===== src/rtl/mult_pkg.sv =====
// Shared types and WIDTH-derived constants for the sequential signed multiplier.
// Latency: n/a (package only).
// Backpressure: n/a (package only).
package mult_pkg;

    typedef enum logic [1:0] {
        IDLE,
        ADD,
        SHIFT,
        DONE
    } state_t;

    localparam int DEFAULT_WIDTH = 8;

    // The counter must hold WIDTH-1 and still compare cleanly, so it carries one extra bit.
    function automatic int cnt_width(input int width);
        return $clog2(width) + 1;
    endfunction

endpackage


===== src/rtl/addsub_ext.sv =====
// Combinational WIDTH+1-bit sign-extending adder/subtractor built as a ripple chain.
// Latency: combinational, zero cycles.
// Backpressure: none; output follows the inputs.
//
// Ports:
//   a, b : WIDTH-bit two's-complement operands, sign-extended internally to WIDTH+1 bits
//   sub  : 0 -> a + b, 1 -> a - b (computed as a + ~b + 1)
//   sum  : WIDTH+1-bit result; carry out of the top bit is dropped
module addsub_ext #(
    parameter int WIDTH = 8
) (
    input  logic [WIDTH-1:0] a,
    input  logic [WIDTH-1:0] b,
    input  logic             sub,
    output logic [WIDTH:0]   sum
);

    logic [WIDTH:0] a_ext;
    logic [WIDTH:0] b_ext;
    logic [WIDTH:0] carry;

    assign a_ext    = {a[WIDTH-1], a};
    // Inverting b and injecting sub as carry-in gives the two's-complement subtract.
    assign b_ext    = {b[WIDTH-1], b} ^ {(WIDTH + 1){sub}};
    assign carry[0] = sub;

    for (genvar i = 0; i <= WIDTH; i++) begin : g_fa
        assign sum[i] = a_ext[i] ^ b_ext[i] ^ carry[i];
        if (i < WIDTH) begin : g_carry
            assign carry[i+1] = (a_ext[i] & b_ext[i]) | (carry[i] & (a_ext[i] ^ b_ext[i]));
        end
    end

endmodule


===== src/rtl/seq_signed_multiplier.sv =====
// Sequential add-shift two's-complement multiplier, WIDTH x WIDTH -> 2*WIDTH.
// Latency: Done pulses 2*WIDTH cycles after the Start-accept edge; one result per 2*WIDTH+2 cycles.
// Backpressure: Start is only sampled in IDLE; requests while Busy are dropped.
//
// Ports:
//   Clk, Reset            : rising-edge clock, synchronous active-high reset
//   Start                 : request, accepted only when idle
//   Multiplicand (S)      : signed operand, captured on the accept edge
//   Multiplier (M)        : signed operand, captured on the accept edge
//   Busy                  : high whenever the FSM is not idle
//   Done                  : one-cycle pulse, Product holds the final result
//   X                     : sign-extension bit above the upper accumulator
//   Product               : {A,B}; intermediate while Busy, held after Done until the next accept
module seq_signed_multiplier
    import mult_pkg::*;
#(
    parameter int WIDTH = DEFAULT_WIDTH
) (
    input  logic                 Clk,
    input  logic                 Reset,
    input  logic                 Start,
    input  logic [WIDTH-1:0]     Multiplicand,
    input  logic [WIDTH-1:0]     Multiplier,
    output logic                 Busy,
    output logic                 Done,
    output logic                 X,
    output logic [2*WIDTH-1:0]   Product
);

    localparam int CNT_W = cnt_width(WIDTH);
    localparam logic [CNT_W-1:0] CNT_LAST = CNT_W'(WIDTH - 1);

    state_t           state_q, state_d;
    logic             x_q, x_d;
    logic [WIDTH-1:0] a_q, a_d;
    logic [WIDTH-1:0] b_q, b_d;
    logic [WIDTH-1:0] s_q, s_d;
    logic [CNT_W-1:0] cnt_q, cnt_d;
    logic             busy_q, busy_d;
    logic             done_q, done_d;

    logic             last_bit;
    logic [WIDTH:0]   addsub_sum;

    // The final multiplier bit carries negative weight, so its partial product is subtracted.
    assign last_bit = (cnt_q == CNT_LAST);

    addsub_ext #(
        .WIDTH (WIDTH)
    ) u_addsub (
        .a   (a_q),
        .b   (s_q),
        .sub (last_bit),
        .sum (addsub_sum)
    );

    always_comb begin
        state_d = state_q;
        x_d     = x_q;
        a_d     = a_q;
        b_d     = b_q;
        s_d     = s_q;
        cnt_d   = cnt_q;
        case (state_q)
            IDLE: begin
                if (Start) begin
                    s_d     = Multiplicand;
                    b_d     = Multiplier;
                    a_d     = '0;
                    x_d     = 1'b0;
                    cnt_d   = '0;
                    state_d = ADD;
                end
            end
            ADD: begin
                if (b_q[0]) begin
                    {x_d, a_d} = addsub_sum;
                end
                state_d = SHIFT;
            end
            SHIFT: begin
                // Arithmetic right shift of {X,A,B}; X replicates into A's top bit.
                a_d     = {x_q, a_q[WIDTH-1:1]};
                b_d     = {a_q[0], b_q[WIDTH-1:1]};
                cnt_d   = cnt_q + CNT_W'(1);
                state_d = last_bit ? DONE : ADD;
            end
            DONE: begin
                state_d = IDLE;
            end
            default: begin
                state_d = IDLE;
            end
        endcase
        // Status flags are registered from the next state so they line up with state_q.
        busy_d = (state_d != IDLE);
        done_d = (state_d == DONE);
    end

    always_ff @(posedge Clk) begin
        if (Reset) begin
            state_q <= IDLE;
            x_q     <= 1'b0;
            a_q     <= '0;
            b_q     <= '0;
            s_q     <= '0;
            cnt_q   <= '0;
            busy_q  <= 1'b0;
            done_q  <= 1'b0;
        end else begin
            state_q <= state_d;
            x_q     <= x_d;
            a_q     <= a_d;
            b_q     <= b_d;
            s_q     <= s_d;
            cnt_q   <= cnt_d;
            busy_q  <= busy_d;
            done_q  <= done_d;
        end
    end

    assign Busy    = busy_q;
    assign Done    = done_q;
    assign X       = x_q;
    assign Product = {a_q, b_q};

endmodule


===== config.mk =====
export PLATFORM = asap7
export DESIGN_NAME = seq_signed_multiplier
export DESIGN_NICKNAME = d
export VERILOG_FILES = /design/src/rtl/mult_pkg.sv /design/src/rtl/addsub_ext.sv /design/src/rtl/seq_signed_multiplier.sv
export SDC_FILE = /design/constraint.sdc
export NUM_CORES = 1
export LEC_CHECK = 0
export ABC_AREA = 0
export BUFFER_PORTS_ARGS = -buffer_cell BUFx4_ASAP7_75t_R
export CORE_UTILIZATION = 53
export CORNER = WC
export DETAILED_ROUTE_END_ITERATION = 7
export GPL_TIMING_DRIVEN = 0
export PLACE_DENSITY_LB_ADDON = 0.12
export SLEW_MARGIN = 20
export SYNTH_ARGS = -nofsm -noshare
export SYNTH_HDL_FRONTEND = slang
export SYNTH_SLANG_ARGS = --single-unit

===== constraint.sdc =====
# times in ps, capacitances in fF
create_clock -name Clk -period 1548 [get_ports Clk]
set_input_delay 154.8 -clock Clk [delete_from_list [all_inputs] [get_ports Clk]]
set_output_delay 154.8 -clock Clk [all_outputs]
set_load 5 [all_outputs]

---- After elaboration in Yosys (flattened, before gate mapping) ----
Index checks and enable logic that the tools add are counted.
operators by class
  add/subtract/negate cells ............... 1
  equality and inequality tests ........... 7
  multiplexer cells ....................... 13
  bitwise operators ....................... 43
  reductions and logical operators ........ 9
operators with widths
  operator                                              number
  2-to-1 mux 8 bit                                      3
  one-hot mux 8 bit (3 select lines)                    1
  XOR 1 bit                                             18
  bitwise AND 1 bit                                     16
  one-hot mux 8 bit (2 select lines)                    1
  XOR 9 bit                                             1
  bitwise OR 1 bit                                      8
  one-hot mux 2 bit (4 select lines)                    1
  one-hot mux 4 bit (2 select lines)                    1
  equality test 2 bit (second input constant)           3
  AND reduction 3 bit                                   2
  nonzero test 2 bit                                    3
  adder 4 x 1 -> 4 bit (second input constant)          1
  equality test 4 x 3 -> 1 bit (second input constant)  1
  2-to-1 mux 2 bit                                      2
  2-to-1 mux 4 bit                                      1
  inequality test 2 bit (second input constant)         2
  AND reduction 2 bit                                   2
  nonzero test 3 bit                                    1
  equality test 2 x 1 -> 1 bit (second input constant)  1
  zero test 2 bit                                       1
  2-to-1 mux 1 bit                                      2
  one-hot mux 1 bit (2 select lines)                    1
word-level totals
  register bits ........................... 33
  input bits .............................. 19
  output and inout bits ................... 19
  logic and storage cells ................. 81

---- Logic depth before layout (Yosys ltp) ----
Gate-level depths: netlist of the first run.
  word-level depth ........................ 22
  gate-level depth with buffers ........... 18
  gate-level depth less buffers ........... 17

---- Hierarchy ----
A second synthesis of the first run with hierarchy kept.
unflattened totals
  cells, all modules ...................... 219
  area total of the unflattened synthesis .. 28.256 sq um
modules (own cells, without submodules)
  module                 times used  cells each  area an instance (sq um)  sequential area each (sq um)
  seq_signed_multiplier  1           189         24.436                    9.623
  addsub_ext             1           30          3.820                     0.000

---- Least setup slack after synthesis of the first run ----
No wires, ideal clock.
  kind .................................... flip-flop to flip-flop
  start ................................... register cnt_q[1]
  end ..................................... register a_q[7]
  setup time .............................. 30.0 ps
  data arrival time ....................... 766.8 ps
  data required time ...................... 1518.0 ps
  slack ................................... 751.2 ps
  stages on the path, launching flop included .. 19
  buffers on the path ..................... 1
  clock period less this slack ............ 796.8 ps
  cells stage by stage .................... DFFHQNx1 -> OR2x2 -> OR3x1 -> BUFx2 -> XNOR2x2 -> FAx1 -> INVx1 -> FAx1 -> INVx1 -> FAx1 -> INVx1 -> FAx1 -> INVx1 -> FAx1 -> FAx1 -> FAx1 -> INVx1 -> AO221x1 -> AOI21x1
between the ends
  cells in the longest elaborated chain, start to end .. 20
  elaborated cells on any way between the ends .. 34
  those cells by class .................... eq/ne (1); mux (2); bitwise (31)
RTL lines
  element                               line                          source
  start: declaration                    seq_signed_multiplier.sv:38   logic [CNT_W-1:0] cnt_q, cnt_d;
  start signal: assignment              seq_signed_multiplier.sv:116  cnt_q <= cnt_d;
  equality test 4 x 3 -> 1 bit *        seq_signed_multiplier.sv:46   assign last_bit = (cnt_q == CNT_LAST);
  XOR 9 bit                             addsub_ext.sv:24              assign b_ext = {b[WIDTH-1], b} ^ {(WIDTH + 1){sub}};
  XOR 1 bit                             addsub_ext.sv:30              assign carry[i+1] = (a_ext[i] & b_ext[i]) | (carry[i] & (a_ext[i] ^ b_ext[i]));
  bitwise AND 1 bit                     addsub_ext.sv:30
  bitwise OR 1 bit                      addsub_ext.sv:30
  bitwise AND 1 bit                     addsub_ext.sv:30
  bitwise OR 1 bit                      addsub_ext.sv:30
  bitwise AND 1 bit                     addsub_ext.sv:30
  [... 4 more ...]                      -
  bitwise OR 1 bit                      addsub_ext.sv:30
  bitwise AND 1 bit                     addsub_ext.sv:30
  bitwise OR 1 bit                      addsub_ext.sv:30
  bitwise AND 1 bit                     addsub_ext.sv:30
  bitwise OR 1 bit                      addsub_ext.sv:30
  XOR 1 bit *                           addsub_ext.sv:28              assign sum[i] = a_ext[i] ^ b_ext[i] ^ carry[i];
  2-to-1 mux 8 bit *                    seq_signed_multiplier.sv:76   if (b_q[0]) begin
  one-hot mux 8 bit (3 select lines) *  seq_signed_multiplier.sv:64   case (state_q)
  end signal: assignment                seq_signed_multiplier.sv:104  a_q <= '0;
  end signal: assignment                seq_signed_multiplier.sv:113  a_q <= a_d;
  end: declaration                      seq_signed_multiplier.sv:35   logic [WIDTH-1:0] a_q, a_d;
Every way passes the cells marked *; elsewhere a longest branch is shown, timed or not. The select of a mux whose other input is x is not followed.
A chain may end at the register's enable or synchronous reset.

---- Worst setup path after layout of the first run ----
Ends and elaborated chain as after synthesis.

==> metrics list, run 1 <==
- The flow ran to the end, and the final reports show no timing, DRC or antenna violations.
- The worst setup path is captured at a flop.
- Fraction of registers with async set/reset: 0%
- Average footprint of a synthesized cell: 0.127 µm²
- OpenSTA, run right after detailed placement, puts the worst setup slack at roughly 700 ps.
* Number of flip-flops and latches in the synthesized netlist: 33
- Count of buffers added by post-CTS timing repair for setup: 0
- Via count of the first global-routing pass: between 1500 and 2000
* Worst reg2reg startpoint: cnt_q[1]
* Cell at the slowest stage of the critical path: DFFHQNx1_ASAP7_75t_R
- Buffers inserted to repair hold after CTS numbered 0.
- In the final design database the tool counted around 280 nets.
- Share of layout cells above drive strength 1: 40.7%
* Final hold slack: approximately 77 ps
- Most frequent cells after synthesis: INVx1_ASAP7_75t_R, DFFHQNx1_ASAP7_75t_R, BUFx2_ASAP7_75t_R, AO21x1_ASAP7_75t_R, AOI21x1_ASAP7_75t_R
* H-tree level count: 2
* Share of synthesized cell area in and, or, nand and nor gates: ~15%
- INVx1_ASAP7_75t_R is the most common cell in the netlist.
- R2R cell count: 18
- For this block, wires on M2 add up to between 150 and 200 µm.
* Library cell with the largest summed area after synthesis: DFFHQNx1_ASAP7_75t_R
- In this run the static leakage power is 403 nW.
- Total CTS buffers: 5
- Syn nets: about 230
- Synthesis produced a netlist whose cell count is around 210.
- After layout, the minimum clock period comes to 835 ps.
* Top area cells in the synthesized netlist: DFFHQNx1_ASAP7_75t_R, INVx1_ASAP7_75t_R, AOI21x1_ASAP7_75t_R, FAx1_ASAP7_75t_R, AO221x1_ASAP7_75t_R
- Setup slack on the critical path of the routed design comes to ~710 ps.
- Tightest Pin Transition: around 94 ps
- The region available for standard cell placement spans roughly 47 µm².
- The detail route stage leaves a number of antenna-violating nets equal to 0.
- Clock Sink Count: 33
- CTS tree: done
- The first global-routing pass estimated around 800 µm of wire.
- Highest metal layer used by the detailed router: M5
* Fin. max-slew vios: 0
- After synthesis, the largest family of logic cells by area is compound AO/OA/AOI/OAI gates.
- Register-to-Register Setup Slack: 713 ps
- Headroom to the max-slew limit came out at a little over two thirds.
- The congestion estimate from routability-driven global placement came to roughly 0.50.
* Most frequent cell on the critical path: FAx1_ASAP7_75t_R
- The layout has slightly below 300 filler cells.
- Maximum achievable frequency: approximately 1.2 GHz
* Delay of the slowest cell on the worst path: 99 ps
* Chip Height: roughly 9.1 µm
* P&R area growth vs syn: 22.9%
- Compound-cell area share of the yosys netlist: approximately a quarter
* M3 WL post-DR: about 240 µm
* Worst-case clock buffer depth: 2
- The number of different library cells used by synthesis comes to 27.
* Total power density per cell area: approximately 1600 nW/µm²
* Post-CTS Resized: 0
- Unrepaired setup endpoints after global routing: false
- Worst clock skew on the final layout: a little over 7 ps
- Of the total synthesized cell area, the portion taken by XOR and XNOR cells is about 4.3%.
* Horizontal die dimension: between 9 and 10 µm
- Global routing finished with a remaining overflow of 0.
* Count of buffer and inverter cells on the critical path: 6
- In this run the worst path has a maximum fanout of 10.
- Vias post-DR: around 2000
- The repair_antennas step left the layout with diodes totalling 0.
* Fraction of synthesized cell area taken by the top area cell type: 36.5%
- In this run, the number of DRC markers left after iteration 0 of detailed routing was 47.
- The worst hold path belongs to the class reg -> reg.
- On the critical path the largest part of the delay comes from adder cells.
* Length of the first detailed-routing pass in iterations: 3
- Entering global routing, the biggest net connects 11 pins.
* Number of hold-slack violations in the final timing report: 0
- Dividing the final minimum period by the clock period gives 53.9%.
- Placed wire-length estimate: 376 µm
* Overall power consumption: 0.0000506 W
* Initial Util: a little under three fifths
- Hold worst-path end: b_q[7]
- Global routing consumed, over all layers together, around 8.1% of the routing resources.
- Summing the areas of all fa, ha and maj instances in the mapped netlist gives 5.42% of the synthesized area.
* Residual DRC: 0
- Data arrives at the worst endpoint at roughly 890 ps.
- Setup violations remaining at the end of the flow were counted as 0.
- Post-placement cell count: between 200 and 300
- Worst R2R End: a_q[7]
- Port buffering added 37 buffers.
- Hold Crit Depth: 1
- Crit path launch type: flop
* Final TNS setup: 0 ps
- Cell at the root of the clock tree: BUFx2_ASAP7_75t_R
- Synth Warn #: 1
- Setup CP Type: reg -> reg
- The clock reaches the later pin of the worst-skew pair after 77 ps.
* Worst VDD drop: ~0.00044 V
- The worst hold path begins at b_q[7].
- Final std cells w/o fill: between 300 and 400
- The tool flagged a number of max-cap violations equal to 0.
* Main flop type after synthesis: DFFHQNx1_ASAP7_75t_R
- CP required: about 1600 ps
- After synthesis, flip-flops and latches occupy 36.5% of the total area.
- Clock transition at the registers of the reported paths: between 40 and 50 ps
- Final routed wirelength across all metal layers: 498 µm
- Using the TritonRoute via totals, the vias-per-cell ratio works out to about 6.5.
- The die covers 81.9 µm².
* Combined area of all synthesized cells: between 20 and 30 µm²
- Routed WL per cell: around 1.6 µm
- In this run the count of I/O pins placed on the die edge is 38.
- Standard-cell row count: 25
* Worst-path cell chain: OR2x2, OR3x1, BUFx2, XNOR2x2, FAx1, INVx1, FAx1, INVx1, FAx1, INVx1, FAx1, INVx1, FAx1, FAx1, FAx1, INVx1, AO221x1, AOI21x1
- The routed design uses about 59 µm of M4 wire.
==> cell usage in the layout, fill, tap and decap left out, drive strengths merged <==
| cell type | n |
|---|---|
| AND5 | 1 |
| OR3 | 8 |
| XNOR2 | 5 |
| BUF | 64 |
| FA | 7 |
| DFFHQN | 33 |
| AOI211 | 1 |
| OAI21 | 2 |
| OA211 | 11 |
| AO32 | 6 |
| AND4 | 1 |
| AO221 | 9 |
| OA21 | 5 |
| NAND2 | 11 |
| AND2 | 10 |
| AO21 | 13 |
| INV | 39 |
| AOI21 | 13 |
| OR2 | 4 |
| AND3 | 4 |
| OR4 | 1 |
| XOR2 | 2 |
| NOR2 | 3 |
==> worst max path at each step <==
stage              from      to  slack, ps  depth (start not counted)
6_report       cnt_q[1]  a_q[7]        713                         18
3_5_place_dp   cnt_q[1]  a_q[7]        717                         18
2_1_floorplan  cnt_q[1]  a_q[7]        751                         18
3_3_place_gp   cnt_q[1]  a_q[7]        726                         18
4_1_cts        cnt_q[1]  a_q[7]        709                         18
5_1_grt        cnt_q[1]  a_q[7]        670                         18
==> where the power goes <==
part	total (W)	leakage, nW	internal, W	switching (W)
Sequential	0.0000231	90.3	0.0000216	0.00000139
Clock	0.0000131	12.7	0.00000651	0.00000662
Combinational	0.0000143	300	0.00000708	0.00000694
==> per-layer routing <==
layer  track usage, %  up-vias
M1                  -      760
M2               17.5     1036
M3               15.3      129
M4               3.57       30
M5               3.63        0
M6                  0        0
M7                  0        -
==> cell families (layout without fill, tap and decap cells) <==
group           count (synthesis)  after routing
simple gates                   43             43
fa+ha+maj                       7              7
xor+xnor                        7              7
compound gates                 60             60
buf+inv                        58            103
flops                          33             33
==> layout make-up <==
| cell class | count | area [µm²] | share of cell area, % |
|---|---|---|---|
| multi-input combinational | 117 | 13.4 | 41.4 |
| sequential | 33 | 9.62 | 29.7 |
| timing repair buffer | 37 | 3.78 | 11.7 |
| inverter | 39 | 1.71 | 5.27 |
| buffer | 19 | 1.62 | 5.00 |
| tap | 50 | 1.46 | 4.50 |
| clock buffer | 8 | 0.802 | 2.48 |
==> metrics by stage <==
stage          util, %  cell area [µm²]
6_report          68.4             32.4
5_1_grt           68.4             32.4
4_1_cts           68.4             32.4
3_5_place_dp      66.7             31.6
3_3_place_gp      66.7             31.6
2_1_floorplan        -             26.4
==> state kept, by name, indices dropped and copies added (netlist names) <==
name / flops
X: 1
b_q: 8
Busy: 1
s_q: 8
cnt_q: 4
state_q: 2
Done: 1
a_q: 8
Power figures use the tool's default switching activity.
==> inputs of run 2 (changes only) <==
==> constraint.sdc (replaced) <==
# times in ps, capacitances in fF
create_clock -name Clk -period 869 [get_ports Clk]
set_input_delay 86.9 -clock Clk [delete_from_list [all_inputs] [get_ports Clk]]
set_output_delay 86.9 -clock Clk [all_outputs]
set_load 5 [all_outputs]
==> run 2 against run 1 <==
Combinational power increased by 77%. Die area unchanged. Sequential cell count unchanged. Wire length increased by 0.20%. Final cell count unchanged. Sequential share of layout area unchanged. Clock skew unchanged. Worst hold slack got worse by 17 ps. Power increased by 78%.
==> metrics list, run 2 (synthesis results as in run 1) <==
* Worst-skew pair later-pin latency: around 77 ps
- Global-route wire length before repair: a little under 800 µm
- Total CTS buffers: 5
- Global routing finished with a remaining overflow of 0.
- Post-placement cell count: a little under 300
* Buffers on Ports: 37
- In this run the worst path has a maximum fanout of 10.
* Initial Util: between 50% and 60%
* P&R area growth vs syn: 22.9%
- At the end of routability-driven placement, the weighted congestion stood at approximately 0.50.
* Worst VDD drop: about 0.00078 V
* Maximum achievable frequency: approximately 1.2 GHz
- Clock transition at the registers of the reported paths: roughly 49 ps
- Cell at the root of the clock tree: BUFx2_ASAP7_75t_R
- Final routed wirelength across all metal layers: roughly 500 µm
- The via count of the first global-routing pass was 1809.
- Crit path launch type: flop
- Count of buffers added by post-CTS timing repair for setup: 0
* Signal arrival time at the worst endpoint: slightly below 900 ps
* Number of hold-slack violations in the final timing report: 0
- H-tree level count: 2
- CTS tree: done
- Number of hold buffers added after CTS: 0
- Placed cell areas: between 30 and 40 µm²
- The routed layout has 1955 vias.
- Final std cells w/o fill: around 300
- Summed over all failing endpoints, the final setup total negative slack is 0 ps.
* Endpoint class of the critical path: flop
* Worst slew margin relative to its limit: a little over 70%
* Largest net degree at the start of global routing: 11
- Unrepaired setup endpoints after global routing: false
* Standard-cell row count: 25
- Tightest Pin Transition: between 90 and 100 ps
- Detailed placement ended at an HPWL of between 300 and 400 µm.
- Fin. max-slew vios: 0
- The worst setup path is of the reg -> reg kind.
- Chip Height: 9.05 µm
- Core region area: approximately 47 µm²
- The floorplan step defined a die boundary enclosing 81.9 µm².
- Number of setup violations in the final report: 0
- The run finished with clean final reports.
* Horizontal die dimension: 9.05 µm
* Residual DRC: 0
- Path class of the lowest-slack min-delay path: in -> reg
- Across the run, the number of max-cap violations was 0.
- For the worst setup path, the data required time is ~930 ps.
- Worst clock skew on the final layout: approximately 7.1 ps
- The first TritonRoute pass finished after 3 iterations.
* Crit share post-route: a little over nine tenths
- Total power density per cell area: ~2800 nW/µm²
- Share of layout cells above drive strength 1: roughly two fifths
* Number of violations reported at the end of detailed-routing iteration 0: 47
- Most common cell after layout, fill and taps aside: INVx1_ASAP7_75t_R
- Hold Crit Depth: 3
* Largest regs: a_q x8, b_q x8, s_q x8
- Via-to-Cell Ratio: 6.45
- Total inserted antenna cells: 0
- Across all register-to-register paths, the minimum setup slack is 46 ps.
- Once detail routing completed, the nets flagged for antenna violations numbered 0.
- Clock Sink Count: 33
* R2R cell count: 18
- After the last flow step, the layout net total stands at approximately 280.
- Total routing resource utilization after global routing: 8.13%
- After routing the design area is about 32 µm².
- Routed WL per cell: 1.65 µm
- Worst-case clock buffer depth: 2
- In this run the static leakage power is ~400 nW.
* Commonest cells after routing, fill and taps aside: INVx1_ASAP7_75t_R, BUFx4_ASAP7_75t_R, DFFHQNx1_ASAP7_75t_R, BUFx2_ASAP7_75t_R
- Subtracting the final worst setup slack from the clock period gives about 800 ps.
- During I/O placement, the number of pins put on the boundary was 38.
run 2: cell counts in the layout (fill, tap and decap cells not counted):
No cell type changed its count.
run 2: final timing paths:
| path | from | endpoint |
|---|---|---|
| worst max-delay path | cnt_q[1] | a_q[7] |
| worst min-delay path | Reset | b_q[3] |
| worst max register to register | cnt_q[1] | a_q[7] |
| worst min register to register | b_q[7] | b_q[7] |
run 2: repair_timing:
action	in CTS	in global routing
resized for setup	0	0
hold endpoints to repair	0	0
setup endpoints to repair	0	1
run 2: area by class of cell:
class | count | area, µm²
fillers | 289 | 15.0
multi-input cells | 117 | 13.4
flip-flops and latches | 33 | 9.62
repair buffers | 37 | 3.78
inverters | 39 | 1.71
plain buffers | 19 | 1.62
well taps | 50 | 1.46
clock buffers | 8 | 0.802
run 2: worst max-delay path, stage by stage (launching register included):
cell and delay [ps]:
DFFHQNx1_ASAP7_75t_R 99, OR2x2_ASAP7_75t_R 53, OR3x1_ASAP7_75t_R 46, BUFx2_ASAP7_75t_R 50, XNOR2x2_ASAP7_75t_R 52, FAx1_ASAP7_75t_R 36, INVx1_ASAP7_75t_R 28, FAx1_ASAP7_75t_R 34
INVx1_ASAP7_75t_R 29, FAx1_ASAP7_75t_R 34, INVx1_ASAP7_75t_R 28, FAx1_ASAP7_75t_R 35, INVx1_ASAP7_75t_R 28, FAx1_ASAP7_75t_R 46, FAx1_ASAP7_75t_R 50, FAx1_ASAP7_75t_R 63
INVx1_ASAP7_75t_R 19, AO221x1_ASAP7_75t_R 50, AOI21x1_ASAP7_75t_R 19
run 2: metal layers:
layer / vias to the layer above / wire, µm / track usage [%]
M7: - / 0 / 0
M6: 0 / 0 / 0
M5: 0 / 26 / 3.63
M4: 30 / 59 / 3.57
M3: 127 / 238 / 15.3
M2: 1038 / 175 / 17.5
M1: 760 / - / -
run 2: power breakdown:
group | leakage, nW | switching, W | total, W | internal (W)
clock network | 12.7 | 0.0000118 | 0.0000234 | 0.0000116
registers | 90.3 | 0.00000247 | 0.0000411 | 0.0000385
logic | 300 | 0.0000124 | 0.0000253 | 0.0000126
run 2: metrics by stage:
step | hold slack (ps) | utilization, % | setup WS [ps] | power (W)
after floorplan | 75.6 | - | 72.2 | 0.0000612
after global placement | 77.8 | 66.7 | 47.3 | 0.0000676
after detailed placement | 78.5 | 66.7 | 38.2 | 0.0000678
after CTS | 58.7 | 68.4 | 30.0 | 0.0000902
after global routing | 54.8 | 68.4 | 2.78 | 0.0000927
final | 60.1 | 68.4 | 45.7 | 0.0000898
==> inputs of run 3 (changes only) <==
--- a/config.mk
+++ b/config.mk
@@ -9,6 +9,7 @@
 export BUFFER_PORTS_ARGS = -buffer_cell BUFx4_ASAP7_75t_R
 export CORE_UTILIZATION = 53
 export CORNER = WC
+export CTS_BUF_LIST = BUFx4_ASAP7_75t_R
 export DETAILED_ROUTE_END_ITERATION = 7
 export GPL_TIMING_DRIVEN = 0
 export PLACE_DENSITY_LB_ADDON = 0.12
==> constraint.sdc (replaced) <==
# times in ps, capacitances in fF
create_clock -name Clk -period 869 [get_ports Clk]
set_input_delay 130.35 -clock Clk [delete_from_list [all_inputs] [get_ports Clk]]
set_output_delay 130.35 -clock Clk [all_outputs]
set_load 5 [all_outputs]
==> run 3 against run 2 <==
Wire length decreased by 0.60%. Design area fell by 0.36%. Worst setup slack gained 4.6 ps. Final cell count did not move. Global-route usage about the same. Sequential power barely moved. Power is 2.8% lower. Fmax increased by 0.56%. Via count decreased by 0.41%. Clock-buffer cell count fell by 3. Critical endpoint unchanged. Largest cell class unchanged. Highest routed layer unchanged.
==> metrics list, run 3 (synthesis results as in run 1) <==
- Status: complete, no violations
- M3 WL post-DR: roughly 240 µm
- Overall power consumption: just under 0.00009 W
* Routed wire length on M4: roughly 52 µm
* Max Cap Violations: 0
- Setup violations remaining at the end of the flow were counted as 0.
- For the pin with the worst max-slew slack, the measured transition is between 90 and 100 ps.
- The smallest clock period supported by the final layout is computed as ~800 ps.
- In this design, the stage delay of the slowest critical-path cell is 94 ps.
- Number of violations reported at the end of detailed-routing iteration 0: 41
- The routed layout has slightly below 2000 vias.
* Buffers on Ports: 37
- M2 wire length: about 180 µm
* H-tree level count: 2
- In the global route stage, overall resource usage came out at roughly 8.1%.
- Maximum net fanout on the critical path: 10
- Worst-case clock buffer depth: 2
- Worst-path cell chain: OR2x2, OR3x1, BUFx2, XNOR2x2, FAx1, INVx1, FAx1, INVx1, FAx1, INVx1, FAx1, INVx1, FAx1, FAx1, FAx1, INVx1, AO221x1, AOI21x1
- Between clock sinks in the finished design, the worst skew comes to around 5.2 ps.
- The final-report hold violation count was 0.
* Global-route wire length before repair: 796 µm
- Before CTS, the worst setup slack after placement is 38.2 ps.
- Worst slew margin relative to its limit: a little over two thirds
- Final antenna-violating net count: 0
- Most frequent cell on the critical path: FAx1_ASAP7_75t_R
* Path class of the lowest-slack min-delay path: reg -> reg
- Final global-route overflow total: 0
* Global placer's final weighted congestion: between 0.4 and 0.5
- Via-to-Cell Ratio: between 6 and 7
- Total power density per cell area: 2700 nW/µm²
* Worst VDD drop: ~0.00095 V
- Static timing analysis puts the maximum clock frequency at between 1 and 1.5 GHz.
- Clock latency on the worst-skew pair, taken at its later pin, is 78 ps.
- Among cell families on the critical path, the largest total delay comes from adder cells.
* Residual DRC: 0
* Cell at the slowest stage of the critical path: DFFHQNx1_ASAP7_75t_R
- Sequential cell area: around 9.6 µm²
* # nets final: between 200 and 300
* Core region area: ~47 µm²
- The floorplan step defined a die boundary enclosing approximately 80 µm².
* Cell at the root of the clock tree: BUFx4_ASAP7_75t_R
- Chip Height: about 9.1 µm
- Signal arrival time at the worst endpoint: around 880 ps
* Number of inserted filler cells in the final layout: around 290
* Initial Util: a little under three fifths
- Placed wire-length estimate: about 380 µm
* Fin. max-slew vios: 0
- The area growth from synthesis to layout is 22.5%.
- Count of buffer and inverter cells on the critical path: 6
- Counting the buffers created by CTS gives 5.
- Final TNS setup: 0 ps
* Io pins: 38
- The worst setup path is captured at a flop.
* Clock Sink Count: 33
- Setup slack on the critical path of the routed design comes to between 50 and 60 ps.
* Largest regs: a_q x8, b_q x8, s_q x8
- Of the available clock period, the critical path in the final layout requires ~94%.
- Cells with a size suffix above 1 make up between 40% and 50% of the layout.
- The analysis attributes to cell leakage a power of approximately 400 nW.
* Clock transition at the registers of the reported paths: 31 ps
- Setup repair after global routing left no endpoint under its margin.
* Number of hold buffers added after CTS: 0
- Setup CP Type: reg -> reg
* Commonest cells after routing, fill and taps aside: BUFx4_ASAP7_75t_R, INVx1_ASAP7_75t_R, DFFHQNx1_ASAP7_75t_R, BUFx2_ASAP7_75t_R
* Post-CTS Resized: 0
- In the final layout, the multi-input gates occupy between 10 and 15 µm².
* CTS tree: done
* Crit path launch type: flop
- Largest net degree at the start of global routing: 11
- Count of buffers added by post-CTS timing repair for setup: 0
* Final hold slack: 78.0 ps
- Most common cell after layout, fill and taps aside: BUFx4_ASAP7_75t_R
- Routed WL per cell: between 1.5 and 2 µm
* Horizontal die dimension: approximately 9 µm
* Final routed wirelength across all metal layers: 496 µm
- Length of the first detailed-routing pass in iterations: 3
- Total inserted antenna cells: 0
- CP required: about 930 ps
- Standard-cell row count: 25
- Via count of the first global-routing pass: 1815
[run 3: cell types whose count changed in the layout (fill, tap and decap cells not counted)]
cell and change:
BUFx10_ASAP7_75t_R -1, BUFx4_ASAP7_75t_R +5, INVx2_ASAP7_75t_R +3, BUFx4f_ASAP7_75t_R -2
BUFx2_ASAP7_75t_R -5
[run 3: final timing paths]
kind / from / end / slack (ps) / depth (start not counted)
min reg2reg: b_q[7] / b_q[7] / 78 / 1
max reg2reg: cnt_q[1] / a_q[7] / 50 / 18
max: cnt_q[1] / a_q[7] / 50 / 18
min: b_q[7] / b_q[7] / 78 / 1
[run 3: area by class of cell]
cell class | instances | area share, %
Sequential cell | 33 | 29.8
Clock inverter | 3 | 0.542
Clock buffer | 5 | 1.58
Inverter | 39 | 5.28
Buffer | 19 | 5.01
Multi-Input combinational cell | 117 | 41.6
Tap cell | 50 | 4.52
Timing Repair Buffer | 37 | 11.7
[run 3: per-layer routing]
metal	GRT usage, %	share of wire [%]
M2	17.5	36
M3	15.4	48
M4	3.10	10
M5	3.79	5.0
M6	0	0
M7	0	0
[run 3: stage by stage]
stage,area [µm²],util (%),std cells
after global placement,31.6,66.7,295
after global routing,32.3,68.1,303
after detailed placement,31.6,66.7,295
after CTS,32.3,68.1,303
after floorplan,26.4,-,208
final,32.3,68.1,303
[run 3: power by group]
part           leakage, nW  internal, W  switching (W)
combinational          300    0.0000126      0.0000123
clock                 10.4   0.00000883      0.0000119
sequential            90.3    0.0000387     0.00000248
